## src/rtl/ntt_pkg.sv

```systemverilog
// Shared constants and scheduler state encoding for the NTT polyvec datapath.
package ntt_pkg;

  localparam int unsigned NTT_N       = 256;
  localparam int unsigned KYBER_Q     = 3329;
  localparam int          KYBER_Q_INV = -3327;

  typedef enum logic [1:0] {
    S_IDLE  = 2'd0,
    S_START = 2'd1,
    S_WAIT  = 2'd2,
    S_ERR   = 2'd3
  } sched_state_t;

endpackage

```

## src/rtl/rr_arbiter.sv

```systemverilog
// Combinational rotating-priority arbiter: first set req bit at or after ptr, wrapping at NUM_REQ.
import ntt_pkg::*;

module rr_arbiter #(
  parameter int unsigned NUM_REQ = 3,
  parameter int unsigned IDX_W   = 2
) (
  input  logic [NUM_REQ-1:0] req_i,
  input  logic [IDX_W-1:0]   ptr_i,
  output logic [NUM_REQ-1:0] win_o,
  output logic [IDX_W-1:0]   idx_o,
  output logic               valid_o
);

  logic [IDX_W:0]   pos;
  logic [IDX_W-1:0] slot;

  always_comb begin
    win_o   = '0;
    idx_o   = '0;
    valid_o = 1'b0;
    pos     = '0;
    slot    = '0;
    for (int k = 0; k < int'(NUM_REQ); k++) begin
      // ptr is always < NUM_REQ, so one conditional subtract is a full modulo
      pos = {1'b0, ptr_i} + (IDX_W+1)'(k);
      if (pos >= (IDX_W+1)'(NUM_REQ)) begin
        pos = pos - (IDX_W+1)'(NUM_REQ);
      end
      slot = pos[IDX_W-1:0];
      if (!valid_o && req_i[slot]) begin
        valid_o     = 1'b1;
        win_o[slot] = 1'b1;
        idx_o       = slot;
      end
    end
  end

endmodule

```

## src/rtl/ntt_rr_sched.sv

```systemverilog
// Round-robin scheduler sharing one ntt core among NUM_REQ requesters.
// Optional watchdog (S_ERR, sticky err) is built when NTT_SCHED_TIMEOUT_EN is defined.
import ntt_pkg::*;

module ntt_rr_sched #(
  parameter int unsigned NUM_REQ     = 3,
  parameter int unsigned IDX_W       = 2,
  parameter int unsigned TIMEOUT_CYC = 1024
) (
  input  logic               clk,
  input  logic               rst,
  input  logic [NUM_REQ-1:0] req,
  output logic [NUM_REQ-1:0] gnt,
  output logic [IDX_W-1:0]   sel,
  output logic               ntt_start,
  input  logic               ntt_done,
  output logic [NUM_REQ-1:0] ack,
  output logic               busy,
  output logic               err
);

  if (NUM_REQ < 2 || NUM_REQ > 8 || (1 << IDX_W) < NUM_REQ || TIMEOUT_CYC < 1) begin : g_param_chk
    $error("ntt_rr_sched: illegal parameter combination");
  end

  sched_state_t       state_q, state_d;
  logic [NUM_REQ-1:0] gnt_q, gnt_d;
  logic [IDX_W-1:0]   sel_q, sel_d;
  logic [IDX_W-1:0]   ptr_q, ptr_d;
  logic [IDX_W-1:0]   ptr_next;

  logic [NUM_REQ-1:0] arb_win;
  logic [IDX_W-1:0]   arb_idx;
  logic               arb_valid;

`ifdef NTT_SCHED_TIMEOUT_EN
  localparam int unsigned CNT_W = $clog2(TIMEOUT_CYC + 1);
  logic [CNT_W-1:0] cnt_q, cnt_d;
  logic             err_q, err_d;
`endif

  rr_arbiter #(
    .NUM_REQ (NUM_REQ),
    .IDX_W   (IDX_W)
  ) u_arb (
    .req_i   (req),
    .ptr_i   (ptr_q),
    .win_o   (arb_win),
    .idx_o   (arb_idx),
    .valid_o (arb_valid)
  );

  // Pointer moves just past the requester being served
  assign ptr_next = (sel_q == IDX_W'(NUM_REQ - 1)) ? '0 : sel_q + IDX_W'(1);

  always_ff @(posedge clk or posedge rst) begin
    if (rst) begin
      state_q <= S_IDLE;
      gnt_q   <= '0;
      sel_q   <= '0;
      ptr_q   <= '0;
`ifdef NTT_SCHED_TIMEOUT_EN
      cnt_q   <= '0;
      err_q   <= 1'b0;
`endif
    end else begin
      state_q <= state_d;
      gnt_q   <= gnt_d;
      sel_q   <= sel_d;
      ptr_q   <= ptr_d;
`ifdef NTT_SCHED_TIMEOUT_EN
      cnt_q   <= cnt_d;
      err_q   <= err_d;
`endif
    end
  end

  always_comb begin
    state_d = state_q;
    gnt_d   = gnt_q;
    sel_d   = sel_q;
    ptr_d   = ptr_q;
`ifdef NTT_SCHED_TIMEOUT_EN
    cnt_d   = cnt_q;
    err_d   = err_q;
`endif
    case (state_q)
      S_IDLE: begin
        if (arb_valid) begin
          gnt_d   = arb_win;
          sel_d   = arb_idx;
          state_d = S_START;
        end
      end
      S_START: begin
        state_d = S_WAIT;
`ifdef NTT_SCHED_TIMEOUT_EN
        cnt_d   = '0;
`endif
      end
      S_WAIT: begin
        if (ntt_done) begin
          gnt_d   = '0;
          ptr_d   = ptr_next;
          state_d = S_IDLE;
        end
`ifdef NTT_SCHED_TIMEOUT_EN
        else if (cnt_q == CNT_W'(TIMEOUT_CYC - 1)) begin
          gnt_d   = '0;
          err_d   = 1'b1;
          state_d = S_ERR;
        end else begin
          cnt_d   = cnt_q + CNT_W'(1);
        end
`endif
      end
`ifdef NTT_SCHED_TIMEOUT_EN
      S_ERR: begin
        state_d = S_ERR;
      end
`endif
      default: begin
        state_d = S_IDLE;
      end
    endcase
  end

  // ack is combinational so the requester captures r_out in the done cycle
  always_comb begin
    ntt_start = (state_q == S_START);
    busy      = (state_q != S_IDLE);
    ack       = (state_q == S_WAIT && ntt_done) ? gnt_q : '0;
  end

  assign gnt = gnt_q;
  assign sel = sel_q;
`ifdef NTT_SCHED_TIMEOUT_EN
  assign err = err_q;
`else
  assign err = 1'b0;
`endif

endmodule
```

## config.mk

```make
export PLATFORM = asap7
export DESIGN_NAME = ntt_rr_sched
export DESIGN_NICKNAME = d
export VERILOG_FILES = /design/src/rtl/ntt_pkg.sv /design/src/rtl/rr_arbiter.sv /design/src/rtl/ntt_rr_sched.sv
export SDC_FILE = /design/constraint.sdc
export NUM_CORES = 1
export LEC_CHECK = 0
export BUFFER_PORTS_ARGS = -buffer_cell BUFx2_ASAP7_75t_R
export CORE_MARGIN = 1.5
export CORE_UTILIZATION = 51
export CORNER = WC
export DETAILED_ROUTE_END_ITERATION = 7
export PLACE_DENSITY = 0.87
export SLEW_MARGIN = 10
export SYNTH_ARGS = -nofsm -noshare
export SYNTH_HDL_FRONTEND = slang
export SYNTH_HIERARCHICAL = 1
export SYNTH_MINIMUM_KEEP_SIZE = 0
export SYNTH_SLANG_ARGS = --single-unit
```

## constraint.sdc

```tcl
# times in ps, capacitances in fF
create_clock -name clk -period 410 [get_ports clk]
set_input_delay 61.5 -clock clk [delete_from_list [all_inputs] [get_ports clk]]
set_output_delay 61.5 -clock clk [all_outputs]
set_load 0.5 [all_outputs]
```

# Word level (Yosys, flattened, before mapping)
# Index checks and enable logic that the tools add are counted.
dict set report classes {
  addsub 6
  order_cmp 9
  eq_ne 5
  mux 32
  bitwise_logic 2
  reduce_logical 15
}
# op n
set ops {}
lappend ops {{$mux W2} 9}
lappend ops {{$mux W3} 6}
lappend ops {{$lt A2 B3 Y1 const B} 3}
lappend ops {{$mux W1} 9}
lappend ops {{$bmux W1 S2} 3}
lappend ops {{$demux W1 S2} 3}
lappend ops {{$ge A2 B1 Y1 const B} 3}
lappend ops {{$ge A3 B2 Y1 const B} 2}
lappend ops {{$logic_and A1 B1 Y1} 6}
lappend ops {{$or A3 B3 Y3} 2}
lappend ops {{$pmux W2 S3} 1}
lappend ops {{$pmux W3 S2} 1}
lappend ops {{$reduce_and A2 Y1} 3}
lappend ops {{$sub A2 B2 Y2 const B} 3}
lappend ops {{$eq A2 B2 Y1 const B} 2}
lappend ops {{$ne A2 B2 Y1 const B} 2}
lappend ops {{$reduce_bool A2 Y1} 2}
lappend ops {{$add A2 B1 Y3 const B} 1}
lappend ops {{$add A2 B2 Y3 const B} 1}
lappend ops {{$reduce_and A3 Y1} 1}
lappend ops {{$add A2 B1 Y2 const B} 1}
lappend ops {{$eq A2 B1 Y1 const B} 1}
lappend ops {{$ge A2 B2 Y1 const B} 1}
lappend ops {{$logic_not A1 Y1} 2}
lappend ops {{$logic_not A2 Y1} 1}
dict set report word_totals {
  register_bits 9
  inputBits 6
  out_inout_bits 11
  wordCells 73
}

# Depth between registers and ports, before layout
dict set report depth {
  word_depth 13
  mapped_depth 7
  depth_no_buf 6
}

# Cells and area by module
# Netlist, hierarchy kept.
# mod instances cells_per_inst area_each_um2 seq_area_each_um2
set modules_own_cells {}
lappend modules_own_cells {ntt_rr_sched 1 51 7.013 3.412}
lappend modules_own_cells {rr_arbiter 1 15 1.429 0.000}

# Worst setup path after synthesis
# Ideal clock, no wire load.
dict set report synth_path {
  path_type {reg2reg}
  start {register ptr_q[0]}
  end {register gnt_q[2], in the netlist gnt[2]}
  setup_ps 12.0
  arrival_ps 311.7
  t_required_ps 398.0
  path_slack_ps 86.2
  stages_incl_launch_ff 8
  n_path_buf 1
  synth_period_minus_slack_ps 323.8
  cell_sequence {DFFASRHQNx1 > INVx1 > INVx2 > AO22x1 > OA21x2 > BUFx2 > AO22x1 > AO22x2}
}
dict set report synth_between {
  elab_chain_cells 13
  elab_cells_between_ends 48
  classes_between {add/sub (5); order compare (9); eq/ne (1); mux (23); bitwise (2); reduce/logical (8)}
}
# item line
set synth_lines {}
lappend synth_lines {{start: declaration} ntt_rr_sched.sv:29} ;# logic [IDX_W-1:0] ptr_q, ptr_d;
lappend synth_lines {{start signal: assignment} ntt_rr_sched.sv:70} ;# ptr_q <= ptr_d;
lappend synth_lines {{$add A2 B1 Y3 (tied with other cells)} rr_arbiter.sv:26} ;# pos = {1'b0, ptr_i} + (IDX_W+1)'(k);
lappend synth_lines {{$ge A3 B2 Y1 (tied with other cells)} rr_arbiter.sv:27} ;# if (pos >= (IDX_W+1)'(NUM_REQ)) begin
lappend synth_lines {{$mux W2 (tied with other cells)} rr_arbiter.sv:27}
lappend synth_lines {{$lt A2 B3 Y1 (not written as such) (tied with other cells)} rr_arbiter.sv:33} ;# win_o[slot] = 1'b1;
lappend synth_lines {{$logic_and A1 B1 Y1 (not written as such) (tied with other cells)} rr_arbiter.sv:33}
lappend synth_lines {{$mux W1 (not written as such) (tied with other cells)} rr_arbiter.sv:33}
lappend synth_lines {{$demux W1 S2 (tied with other cells)} rr_arbiter.sv:33}
lappend synth_lines {{$or A3 B3 Y3 (no source line) / $mux W1 (equally long branches)} -}
lappend synth_lines {{$mux W3 / $logic_not A1 Y1 (equally long branches)} rr_arbiter.sv:31} ;# if (!valid_o && req_i[slot]) begin
lappend synth_lines {{$or A3 B3 Y3 (no source line) / $logic_and A1 B1 Y1 (equally long branches)} -}
lappend synth_lines {{$mux W3 (*)} rr_arbiter.sv:31}
lappend synth_lines {{via arb_win[2]} ntt_rr_sched.sv:32} ;# logic [NUM_REQ-1:0] arb_win;
lappend synth_lines {{$mux W3 (*)} ntt_rr_sched.sv:89} ;# if (arb_valid) begin
lappend synth_lines {{$pmux W3 S2 (*)} ntt_rr_sched.sv:87} ;# case (state_q)
lappend synth_lines {{end signal: assignment} ntt_rr_sched.sv:68} ;# gnt_q <= gnt_d;
lappend synth_lines {{end: declaration} ntt_rr_sched.sv:27} ;# logic [NUM_REQ-1:0] gnt_q, gnt_d;
# Mark *: on every way through the listed nets, which the timed path passes. The rest lies on a longest branch. The select of a mux whose other input is x is not followed.
# A chain may end at the register's enable or synchronous reset.

# Final worst setup path
dict set report layout_path {
  start {register state_q[0]}
  end {output port ack[1]}
}
dict set report layout_between {
  elab_chain_cells 3
}
# item line
set layout_lines {}
lappend layout_lines {{start: declaration} ntt_rr_sched.sv:26} ;# sched_state_t state_q, state_d;
lappend layout_lines {{start signal: assignment} ntt_rr_sched.sv:67} ;# state_q <= state_d;
lappend layout_lines {{$eq A2 B2 Y1} ntt_rr_sched.sv:132} ;# ack = (state_q == S_WAIT && ntt_done) ? gnt_q : '0;
lappend layout_lines {{$logic_and A1 B1 Y1} ntt_rr_sched.sv:132}
lappend layout_lines {{$mux W3} ntt_rr_sched.sv:132}
lappend layout_lines {{end: declaration} ntt_rr_sched.sv:17} ;# output logic [NUM_REQ-1:0] ack,
# No other way between the ends.

==> run metrics <==
status=finished, final reports clean; CTS root buffer=BUFx2; Post-Syn Instances=66; critical path, cell by cell=INVx2, OR3x2, NOR2x1, BUFx2; Clock Sinks=9; first-pass GRT wire length=250 um; HPWL Detailed=133 um; pwr dens=11,000 nW/um^2; critical path launch point type=register; measured slew at the worst slew-check pin=114 ps; Mapped Area=8.44 sq um; Top FF cell, synth=DFFASRHQNx1; Area Growth Syn to Fin=25.9%; Mean Syn Cell Area=0.128 sq um; Post-CTS Repair Setup Buffers=0; Max-slew headroom=0.645; Static Leak=94.0 nW; Max Root-Sink Buffers=2; GRT Total Usage=0.0412; cell with the most instances after synthesis=INVx1; Placer Congestion=0.506; Fmax achieved=2560 MHz; top post-synthesis cells by area=DFFASRHQNx1 40%, AO22x1 6.2%, INVx1 6.2%; CP peak stage delay=127 ps; share of layout cells above drive strength 1=0.438; post_cts resized=0; Clock Skews=4.80 ps; synthesized flop and latch total=9; Die Height=7.07 um; stages on the worst setup path=4; maximum vdd drop=0.00215 V; total number of vias=634; grt total ovfl=0; DR WL M4=12 um; CP arrival=330 ps; reg2reg path depth=6; Clk Latency, worst-skew pair=58 ps; fin crit period=391 ps; die outline area=50.0 sq um; Synth top area share=0.404; M3 wire len=75 um; synth warn=33; Total Nets Final=96; hold buffer count at cts=0; highest-delay cell along the critical path=DFFASRHQNx1; number of global-route vias before repair=599; cell taking the most area after synthesis=DFFASRHQNx1; Final Hold Viols=0; total CTS buffers=3; maximum fanout along the worst path=7; CP Capture Type=primary output; Max Slew Vio Count=0; ys async rst share=1.00; initial drt markers=11; Inserted Diodes=0; H-tree lvl count=1; # setup viols final=0; Synth cell types=23; Reg clk slew, reported paths=28 ps; period utilization=0.954; core box area=15.3 sq um; setup TNS=0 ps; final WL=156 um; M2 WL=59 um; crit path kind=register to primary output; Design Power=117 uW; CP required=349 ps; TritonRoute pass-1 iters=2; number of vias per cell=5.42; largest net degree at the start of global routing=10; Ports=17; DRC=0; DRT antenna net count=0; CP bufs+invs=2; top cells by count, synth=12 x INVx1, 9 x DFFASRHQNx1, 5 x INVx2; Starting Density=0.551; Port Buffers=15; DR WL/cell=1.33 um; CP delay by family, top=flip-flops; DIE WIDTH=7.07 um; sequential share of the synthesized area=0.404; Worst Hold Class=input port to asynchronous set/reset pin; CTS tree=built; row count=14; RSZ-0062 raised after global routing=false; Max-Cap Viols=0
[layout by cell type, fill, tap and decap left out, drive strengths merged]
cell type	n
NOR2	3
AND2	2
AOI221	1
AO22	7
NAND2	1
AO21	4
OR2	3
OA21	4
NAND3	1
AND3	3
AND5	2
INV	17
OR3	2
BUF	19
AOI211	1
TIEHI	9
TIELO	1
DFFASRHQN	9
[cell type report]
cell class	count	area [sq um]
Multi-Input combinational cell	34	3.76
Timing Repair Buffer	15	1.09
Clock buffer	4	0.292
Sequential cell	9	3.41
Tap cell	28	0.816
Fill cell	90	4.68
Tie cell	10	0.437
Inverter	17	0.816
[worst reg2reg max path: stages, from the launching register on]
cell,delay [ps]
DFFASRHQNx1,88
INVx1,37
INVx2,25
AO22x1,42
OA21x2,39
AO22x1,41
AO22x2,40
[report_power, final]
group	internal, mW	switching (mW)	total, mW
clock	0.00766	0.00683	0.0145
combinational	0.0319	0.0268	0.0588
sequential	0.0340	0.00960	0.0437
total	0.0735	0.0433	0.117
[per-stage QoR]
stage | cell area [sq um] | hold WS, ps | setup WS (ps) | cells | util
finish | 10.6 | 25.4 | 18.8 | 117 | 0.694
global route | 10.6 | 30.5 | 7.18 | 117 | 0.694
CTS | 10.6 | 27.6 | 20.0 | 117 | 0.694
detailed placement | 10.3 | 96.3 | 85.7 | 113 | 0.675
global placement | 10.3 | 96.5 | 87.8 | 113 | 0.675
floorplan | 8.79 | 63.0 | 86.2 | 74 | -
[path summary, 6_finish.rpt]
path                                   startpoint                   end  slack, ps
max                        state_q[0]$_DFFE_PP0P_                ack[1]         19
min                                           rst    gnt[2]$_DFFE_PP0P_         25
max reg2reg                  ptr_q[0]$_DFFE_PP0P_    gnt[2]$_DFFE_PP0P_         92
min reg2reg                    sel[0]$_DFFE_PP0P_    sel[0]$_DFFE_PP0P_        118
max in group asynchronous                     rst  ptr_q[0]$_DFFE_PP0P_        353
min in group clk                         ntt_done  ptr_q[0]$_DFFE_PP0P_         74
[logic make-up after synthesis]
group                  after synthesis  synth area share
other                                2            0.0104
AND/OR/NAND/NOR                     17             0.193
AO/OA/AOI/OAI                       17             0.252
flip-flops                           9             0.404
buffers and inverters               21             0.140
[routing by layer]
metal / track usage / part of all wire / vias up
M3: 0.0806 / 0.48 / 48
M2: 0.0804 / 0.38 / 324
M7: 0 / 0 / -
M5: 0.0314 / 0.051 / 0
M6: 0 / 0 / 0
M1: - / - / 249
M4: 0.00999 / 0.077 / 13
[state kept, by name (all words and copies together), names as in the netlist]
signal,flops
state_q,2
sel,2
gnt,3
ptr_q,2
Power figures use the tool's default switching activity.
